--- src/rtl/rcs_16b_seq_pkg.sv ---
// Shared definitions for the sequential ripple-borrow subtractor.
// State encoding and default geometry.
package rcs_16b_seq_pkg;

  typedef enum logic [1:0] {
    IDLE = 2'd0,
    CALC = 2'd1,
    DONE = 2'd2
  } state_t;

  localparam int WIDTH_D = 16;
  localparam int SLICE_D = 4;
  localparam int N_D     = WIDTH_D / SLICE_D;
  localparam int CNT_W_D = $clog2(N_D);

endpackage

--- src/rtl/full_adder.sv ---
// One-bit full adder cell.
// Shared with the ripple carry adder.
module full_adder (
  input  logic a,
  input  logic b,
  input  logic ci,
  output logic s,
  output logic co
);

  assign s  = a ^ b ^ ci;
  assign co = (a & b) | (ci & (a ^ b));

endmodule

--- src/rtl/rcs_16b_seq_slice.sv ---
// SLICE-bit ripple chunk: a + ~b + cin.
// Subtraction via full adders with the b input inverted.
module rcs_slice #(
  parameter int SLICE = 4
) (
  input  logic [SLICE-1:0] a,
  input  logic [SLICE-1:0] b,
  input  logic             cin,
  output logic [SLICE-1:0] s,
  output logic             cout
);

  logic [SLICE:0] w_c;

  assign w_c[0] = cin;
  assign cout   = w_c[SLICE];

  for (genvar i = 0; i < SLICE; i++) begin : g_fa
    full_adder u_fa (
      .a  (a[i]),
      .b  (~b[i]),
      .ci (w_c[i]),
      .s  (s[i]),
      .co (w_c[i+1])
    );
  end

endmodule

--- src/rtl/rcs_16b_seq.sv ---
// Multi-cycle ripple-borrow subtractor, D = A - B - Bin.
// One SLICE-bit chunk per CALC cycle, valid/ready on both sides.
module rcs_16b_seq
  import rcs_16b_seq_pkg::*;
#(
  parameter int WIDTH = WIDTH_D,
  parameter int SLICE = SLICE_D
) (
  input  logic             clk,
  input  logic             rst,
  input  logic             in_valid,
  output logic             in_ready,
  input  logic [WIDTH-1:0] A,
  input  logic [WIDTH-1:0] B,
  input  logic             Bin,
  output logic             out_valid,
  input  logic             out_ready,
  output logic [WIDTH-1:0] D,
  output logic             Bout,
  output logic             V
);

  localparam int N  = WIDTH / SLICE;
  localparam int CW = (N > 1) ? $clog2(N) : 1;
  localparam int IW = (WIDTH > 1) ? $clog2(WIDTH) : 1;

  state_t           r_state;
  logic [WIDTH-1:0] r_a;
  logic [WIDTH-1:0] r_b;
  logic [WIDTH-1:0] r_d;
  logic             r_c;
  logic [CW-1:0]    r_cnt;
  logic             r_bout;
  logic             r_v;
  logic             r_in_ready;
  logic             r_out_valid;

  logic [IW-1:0]    w_base;
  logic [SLICE-1:0] w_s;
  logic             w_co;

  assign w_base = IW'(r_cnt) * IW'(SLICE);

  rcs_slice #(.SLICE(SLICE)) u_slice (
    .a    (r_a[w_base +: SLICE]),
    .b    (r_b[w_base +: SLICE]),
    .cin  (r_c),
    .s    (w_s),
    .cout (w_co)
  );

  always_ff @(posedge clk or posedge rst) begin
    if (rst) begin
      r_state     <= IDLE;
      r_a         <= '0;
      r_b         <= '0;
      r_d         <= '0;
      r_c         <= 1'b0;
      r_cnt       <= '0;
      r_bout      <= 1'b0;
      r_v         <= 1'b0;
      r_in_ready  <= 1'b1;
      r_out_valid <= 1'b0;
    end else begin
      unique case (r_state)
        IDLE: begin
          if (in_valid) begin
            r_a        <= A;
            r_b        <= B;
            r_c        <= ~Bin;
            r_cnt      <= '0;
            r_state    <= CALC;
            r_in_ready <= 1'b0;
          end
        end
        CALC: begin
          r_d[w_base +: SLICE] <= w_s;
          r_c                  <= w_co;
          if (r_cnt == CW'(N - 1)) begin
            r_cnt       <= '0;
            r_state     <= DONE;
            r_out_valid <= 1'b1;
            r_bout      <= ~w_co;
            // w_s holds the MSB chunk of the completed difference
            r_v <= (r_a[WIDTH-1] != r_b[WIDTH-1]) &
                   (w_s[SLICE-1] != r_a[WIDTH-1]);
          end else begin
            r_cnt <= r_cnt + CW'(1);
          end
        end
        DONE: begin
          if (out_ready) begin
            r_state     <= IDLE;
            r_out_valid <= 1'b0;
            r_in_ready  <= 1'b1;
          end
        end
        default: r_state <= IDLE;
      endcase
    end
  end

  assign in_ready  = r_in_ready;
  assign out_valid = r_out_valid;
  assign D         = r_d;
  assign Bout      = r_bout;
  assign V         = r_v;

endmodule

--- config.mk ---
export PLATFORM = asap7
export DESIGN_NAME = rcs_16b_seq
export DESIGN_NICKNAME = d
export VERILOG_FILES = /design/src/rtl/rcs_16b_seq_pkg.sv /design/src/rtl/full_adder.sv /design/src/rtl/rcs_16b_seq_slice.sv /design/src/rtl/rcs_16b_seq.sv
export SDC_FILE = /design/constraint.sdc
export NUM_CORES = 1
export LEC_CHECK = 0
export BUFFER_PORTS_ARGS = -buffer_cell BUFx2_ASAP7_75t_R
export CORE_ASPECT_RATIO = 1.4
export CORE_MARGIN = 2
export CORE_UTILIZATION = 57
export CORNER = TC
export CTS_CLUSTER_DIAMETER = 8
export DETAILED_ROUTE_END_ITERATION = 8
export PLACE_DENSITY = 0.85
export SLEW_MARGIN = 40
export SYNTH_ARGS = -nofsm -noshare
export SYNTH_HDL_FRONTEND = slang
export SYNTH_SLANG_ARGS = --single-unit
--- constraint.sdc ---
# times in ps, capacitances in fF
create_clock -name clk -period 530 [get_ports clk]
set_input_delay 26.5 -clock clk [delete_from_list [all_inputs] [get_ports clk]]
set_output_delay 26.5 -clock clk [all_outputs]
set_load 10 [all_outputs]
==> results of run 1 <==
## cell usage after synthesis, drive strengths merged
library cell	n	area, um2
AOI21	1	0.117
OR4	3	0.306
OAI21	6	0.700
AND4	3	0.306
NOR2	7	0.612
BUF	18	2.14
OA21	50	5.10
AND2	7	0.612
TIEHI	1	0.0437
OR3	5	0.437
OAI22	1	0.146
FA	4	0.816
INV	39	1.76
AO21	19	1.66
NAND2	50	4.37
OR2	7	0.612
AND3	5	0.437
DFFASRHQN	57	21.6
OA211	6	0.700
## registers in the layout (all words and copies together) (netlist names)
name,count
in_ready,1
D,16
r_c,1
r_cnt,2
r_a,16
Bout,1
r_b,16
out_valid,1
r_state,2
V,1
## through the flow
step	util (%)	cell area, um2	setup WS (ps)
3_3_place_gp	68.6	49.6	63.9
5_1_grt	78.8	56.9	23.0
4_1_cts	77.9	56.3	48.1
2_1_floorplan	-	45.0	45.4
6_report	78.8	56.9	45.1
3_5_place_dp	68.6	49.6	56.0
## per-layer routing
| layer | GRT usage [%] | wire length, um | part of all wire (%) | vias to the layer above |
|---|---|---|---|---|
| M7 | 0 | 0 | 0 | - |
| M1 | - | - | - | 1220 |
| M5 | 3.57 | 53 | 5.9 | 0 |
| M3 | 15.7 | 488 | 54 | 165 |
| M4 | 2.80 | 71 | 7.9 | 48 |
| M2 | 12.9 | 284 | 32 | 1726 |
| M6 | 0 | 0 | 0 | 0 |
## path summary, 6_finish.rpt
path                            from         to
max                         r_cnt[0]          V
min                              rst     r_b[8]
max reg2reg                 r_cnt[0]          V
min reg2reg                out_valid  out_valid
max in group asynchronous        rst   in_ready
min in group clk           out_ready  out_valid
## where the power goes
part | internal, uW | switching [uW] | leakage, uW
Sequential | 222 | 53.5 | 0.0105
Clock | 56.6 | 44.9 | 0.00215
Combinational | 233 | 287 | 0.0261
Total | 512 | 386 | 0.0387
## cell families after synthesis
logic type      count (synthesis)  synth area share [%]
fa+ha+maj                       4                  1.92
buf+inv                        57                  9.19
simple gates                   87                  18.1
other cells                     1                 0.103
compound gates                 83                  19.8
flops                          57                  50.8
## worst reg2reg max path: stages, from the launching register on
cell and delay (ps):
DFFASRHQNx1 90, BUFx6f 39, NAND2x1 14, OA211x2 36, AO21x1 29, FAx1 32
FAx1 26, INVx1 19, FAx1 19, INVx1 18, FAx1 44, BUFx3 27
INVx1 14, AND3x1 25, OR3x1 16, AND2x2 19
## timing repair
action	in CTS	in global routing
endpoints found under the setup margin	0	0
hold endpoints to repair	50	0
hold buffers	68	0
## layout make-up
type / count / area, um2
sequential: 57 / 21.6
multi-input combinational: 174 / 16.9
clock buffer: 16 / 1.76
tie: 57 / 2.49
fill: 316 / 15.4
inverter: 39 / 1.79
timing repair buffer: 131 / 10.2
tap: 74 / 2.16
## cells in the final DEF (no fill, tap or decap)
cell,netlist,routed
AND2x2,7,7
AND3x1,5,5
AND4x1,3,3
AO21x1,19,19
AOI21x1,1,1
BUFx10,0,3
BUFx16f,0,2
BUFx2,5,135
BUFx3,8,4
BUFx6f,2,1
BUFx8,0,2
DFFASRHQNx1,57,57
FAx1,4,4
INVx1,36,35
INVx2,2,2
INVx3,1,2
NAND2x1,50,50
NOR2x1,7,7
OA211x2,6,6
OA21x2,50,50
OAI21x1,6,6
OAI22x1,1,1
OR2x2,7,7
OR3x1,5,5
OR4x1,3,3
TIEHIx1,1,57
==> impl_metrics.json, run 1 <==
{
  "finalSetupTns_ps": 0,
  "max_freq_mhz": 2060,
  "critPathMaxStageDelay_ps": 90,
  "dpl.hpwl_um": 592,
  "clkSlewWorstSetupHoldPaths_ps": 30,
  "end_kind": "flip-flop",
  "routed_wl_um": 898,
  "gr-total-overflow": 0,
  "reg2reg_depth": 15,
  "power_uw": 897,
  "gp_congestion": 0.532,
  "pin_count": 57,
  "numCtsBuffers": 9,
  "cts.sinks": 57,
  "firstDrtPassIters": 2,
  "drc": 0,
  "p_per_area_nw_per_um2": 15800,
  "setup_viol": 0,
  "yosysSeqAreaShare_pct": 50.8,
  "crit_family": "adder cells",
  "p_leak_uw": 0.0387,
  "min_period_ps": 485,
  "num_antenna_cells": 0,
  "grt_pass1_wl_um": 1440,
  "io_buffer_count": 56,
  "crit_required_ps": 575,
  "rows": 37,
  "vias": 3159,
  "cp.arrival_ps": 530,
  "chipWidth_um": 11.3,
  "instances_no_fill": 548,
  "die_area_um2": 161,
  "tightestPinTransition_ps": 171,
  "syn_avg_cell_area_um2": 0.147,
  "cp_max_fo": 21,
  "insertion_delay_ps": 63,
  "maxSlewHeadroom_pct": 46.5,
  "ff2ff_setup_slack_ps": 45,
  "root_buffer": "BUFx2",
  "path_cells": "BUFx6f -> NAND2x1 -> OA211x2 -> AO21x1 -> FAx1 -> FAx1 -> INVx1 -> FAx1 -> INVx1 -> FAx1 -> BUFx3 -> INVx1 -> AND3x1 -> OR3x1 -> AND2x2",
  "drive_above_1_share_pct": 46.6,
  "synth_cells": 289,
  "yosys_warnings": 1,
  "grtUsageTotal_pct": 7.18,
  "cts_resized": 0,
  "syn2layout_area_growth_pct": 34.0,
  "drv_slew": 0,
  "critPathLaunchType": "flip-flop",
  "grt_pass1_vias": 3043,
  "final_nets": 510,
  "holdWs_ps": 13.5,
  "path_class": "reg -> reg",
  "antenna_left": 0,
  "skew_ps": 5.93,
  "critical_path_buf_inv_count": 5,
  "yosys.cell_types.count": 24,
  "cp_common_cell": "FAx1",
  "hold_violations": 0,
  "dieHeight_um": 14.2,
  "hp-class": "in -> async",
  "slowest_stage": "DFFASRHQNx1",
  "h-tree-depth": 3,
  "coreArea_um2": 72.3,
  "path_depth": 15,
  "peakVddDrop_uv": 3880,
  "initial_core_util_pct": 58.8,
  "cts_buffer_depth": 2,
  "viasPerCell": 5.76,
  "maxCapViolCount": 0,
  "status": "finished clean",
  "wl_per_cell_um": 1.64,
  "placed_cells_incl_taps": 462,
  "cts_setup_buffers": 0,
  "grt_max_degree": 65,
  "synth_seq_cells": 57,
  "cts_tree": "built",
  "syn_area_um2": 42.5,
  "finalCritPeriodShare_pct": 91.5,
  "rsz0062_at_grt": "false",
  "first_iter_violations": 94
}
(Power assumes the default switching activity.)
==> run 2: changes to the inputs <==
--- a/config.mk
+++ b/config.mk
@@ -12,7 +12,8 @@
 export CORNER = TC
 export CTS_CLUSTER_DIAMETER = 8
 export DETAILED_ROUTE_END_ITERATION = 8
-export PLACE_DENSITY = 0.85
+export GPL_TIMING_DRIVEN = 0
+export PLACE_DENSITY_LB_ADDON = 0.1
 export SLEW_MARGIN = 40
 export SYNTH_ARGS = -nofsm -noshare
 export SYNTH_HDL_FRONTEND = slang
==> run 2 against run 1 <==
- sequential share of layout area is 0.73 points lower
- via count is 1.3% higher
- register-to-register slack lost 8 ps
- sequential power fell by 3%
- sequential cell count is the same
- global-route usage is essentially flat
- setup slack lost 7.8 ps
- maximum frequency fell by 1.6%
- combinational power rose by 6.9%
- total power is 0.44% higher
- hold slack worse by 7.0 ps
- utilization is 1.6 points higher
==> impl_metrics.json, run 2 (same netlist as run 1, synthesis figures left out) <==
{
  "status": "finished clean",
  "final_nets": 525,
  "rows": 37,
  "insertion_delay_ps": 62,
  "drive_above_1_share_pct": 48.0,
  "power.internal_uw": 503,
  "grtUsageTotal_pct": 7.14,
  "seq_area_um2": 21.6,
  "fillers": 366,
  "numCtsBuffers": 9,
  "chipWidth_um": 11.3,
  "power_frac_comb_pct": 61.7,
  "cts_buffer_depth": 2,
  "rsz0062_at_grt": "false",
  "crit_family": "adder cells",
  "clkSlewWorstSetupHoldPaths_ps": 28,
  "place_ws_ps": -22.1,
  "num_antenna_cells": 0,
  "grt_pass1_wl_um": 1440,
  "routed_wl_um": 924,
  "gp_congestion": 0.542,
  "syn2layout_area_growth_pct": 36.6,
  "end_kind": "flip-flop",
  "max_freq_mhz": 2030,
  "hp-class": "in -> async",
  "cp.arrival_ps": 536,
  "critical_path_buf_inv_count": 5,
  "h-tree-depth": 3,
  "grt_pass1_vias": 3072,
  "drc": 0,
  "fin_ws_ps": 37.3,
  "slowest_stage": "DFFASRHQNx1",
  "die_area_um2": 161,
  "dpl.hpwl_um": 637,
  "holdWs_ps": 6.54,
  "critPathMaxStageDelay_ps": 79,
  "p_leak_uw": 0.0405,
  "setup_viol": 0,
  "finalCritPeriodShare_pct": 93.0,
  "dieHeight_um": 14.2,
  "cp_max_fo": 10,
  "pin_count": 57,
  "path_class": "reg -> reg",
  "power_frac_seq_pct": 29.7,
  "viasPerCell": 5.71,
  "instances_no_fill": 561,
  "cts.sinks": 57,
  "min_period_ps": 493,
  "hold_violations": 0,
  "wl_per_cell_um": 1.65,
  "swShare_pct": 44.1,
  "grt_max_degree": 23,
  "path_cells": "INVx1 -> BUFx2 -> OA211x2 -> AO21x1 -> FAx1 -> FAx1 -> INVx1 -> FAx1 -> INVx1 -> FAx1 -> BUFx3 -> AND3x1 -> OR3x1 -> AND2x2",
  "placed_cells_incl_taps": 477,
  "final_cell_mix": "BUFx2, DFFASRHQNx1, TIEHIx1, OA21x2, NAND2x1",
  "maxSlewHeadroom_pct": 61.4,
  "skew_ps": 5.18,
  "ff2ff_setup_slack_ps": 37,
  "drv_slew": 0,
  "gr-total-overflow": 0,
  "vias": 3201,
  "coreArea_um2": 72.3,
  "cp_common_cell": "FAx1",
  "initial_core_util_pct": 58.8,
  "crit_required_ps": 573,
  "maxCapViolCount": 0,
  "cts_tree": "built",
  "root_buffer": "BUFx2",
  "peakVddDrop_uv": 3770,
  "antenna_left": 0,
  "firstDrtPassIters": 4,
  "power_uw": 901,
  "p_per_area_nw_per_um2": 15500,
  "tightestPinTransition_ps": 123,
  "p_sw_uw": 398,
  "final_common_cell": "BUFx2",
  "cts_resized": 0,
  "multi_input_area_um2": 16.9,
  "critPathLaunchType": "flip-flop",
  "first_iter_violations": 43,
  "power.share.clock_pct": 8.5,
  "io_buffer_count": 56
}
## run 2: cell types whose count changed in the layout (fill, tap and decap cells not counted), sizes merged
cell | before | now
BUF | 147 | 160
## run 2: final timing paths
check                      depth (start not counted)         to      start
setup / recovery                                  14          V   r_cnt[1]
hold / removal                                     4    r_b[11]        rst
setup reg to reg                                  14          V   r_cnt[1]
hold reg to reg                                    1  out_valid  out_valid
max in group asynchronous                          5   in_ready        rst
min in group clk                                   4     r_a[7]       A[7]
## run 2: cell type report
cell class / instances / area share (%)
Tap cell: 74 / 3.72
Clock buffer: 14 / 2.11
Multi-Input combinational cell: 174 / 29.2
Buffer: 18 / 3.69
Sequential cell: 57 / 37.2
Tie cell: 57 / 4.29
Timing Repair Buffer: 128 / 16.7
Inverter: 39 / 3.09
## run 2: routing by layer
layer | global-route usage [%] | vias up | wire length, um
M3 | 15.6 | 182 | 507
M7 | 0 | - | 0
M6 | 0 | 0 | 0
M2 | 13.3 | 1729 | 290
M5 | 3.63 | 0 | 46
M1 | - | 1247 | -
M4 | 2.29 | 43 | 80
## run 2: metrics by stage
| stage | TNS, ps | area [um2] | util, % |
|---|---|---|---|
| 6_report | 0 | 58.1 | 80.3 |
| 5_1_grt | 0 | 58.1 | 80.3 |
| 4_1_cts | 0 | 57.4 | 79.4 |
| 3_5_place_dp | -22.1 | 51.7 | 71.5 |
| 3_3_place_gp | -19.0 | 51.2 | 70.8 |
| 2_1_floorplan | 0 | 45.0 | - |
## run 2: worst min-delay path, cell delays in order
cell,delay [ps]
BUFx2,15
BUFx2,17
BUFx2,19
INVx3,25
## run 2: power groups by stage
stage               clock (uW)  sequential [uW]  combinational [uW]
global route              81.0              272                 579
floorplan                    0              266                 457
global placement             0              272                 527
detailed placement           0              272                 533
finish                    76.8              268                 556
CTS                       76.8              268                 554
## run 2: what timing repair did
| action | 4_1_cts | 5_1_grt |
|---|---|---|
| endpoints found under the setup margin | 1 | 0 |
| setup buffers | 1 | 0 |
| endpoints found under the hold margin | 53 | 10 |
| hold buffers | 60 | 9 |
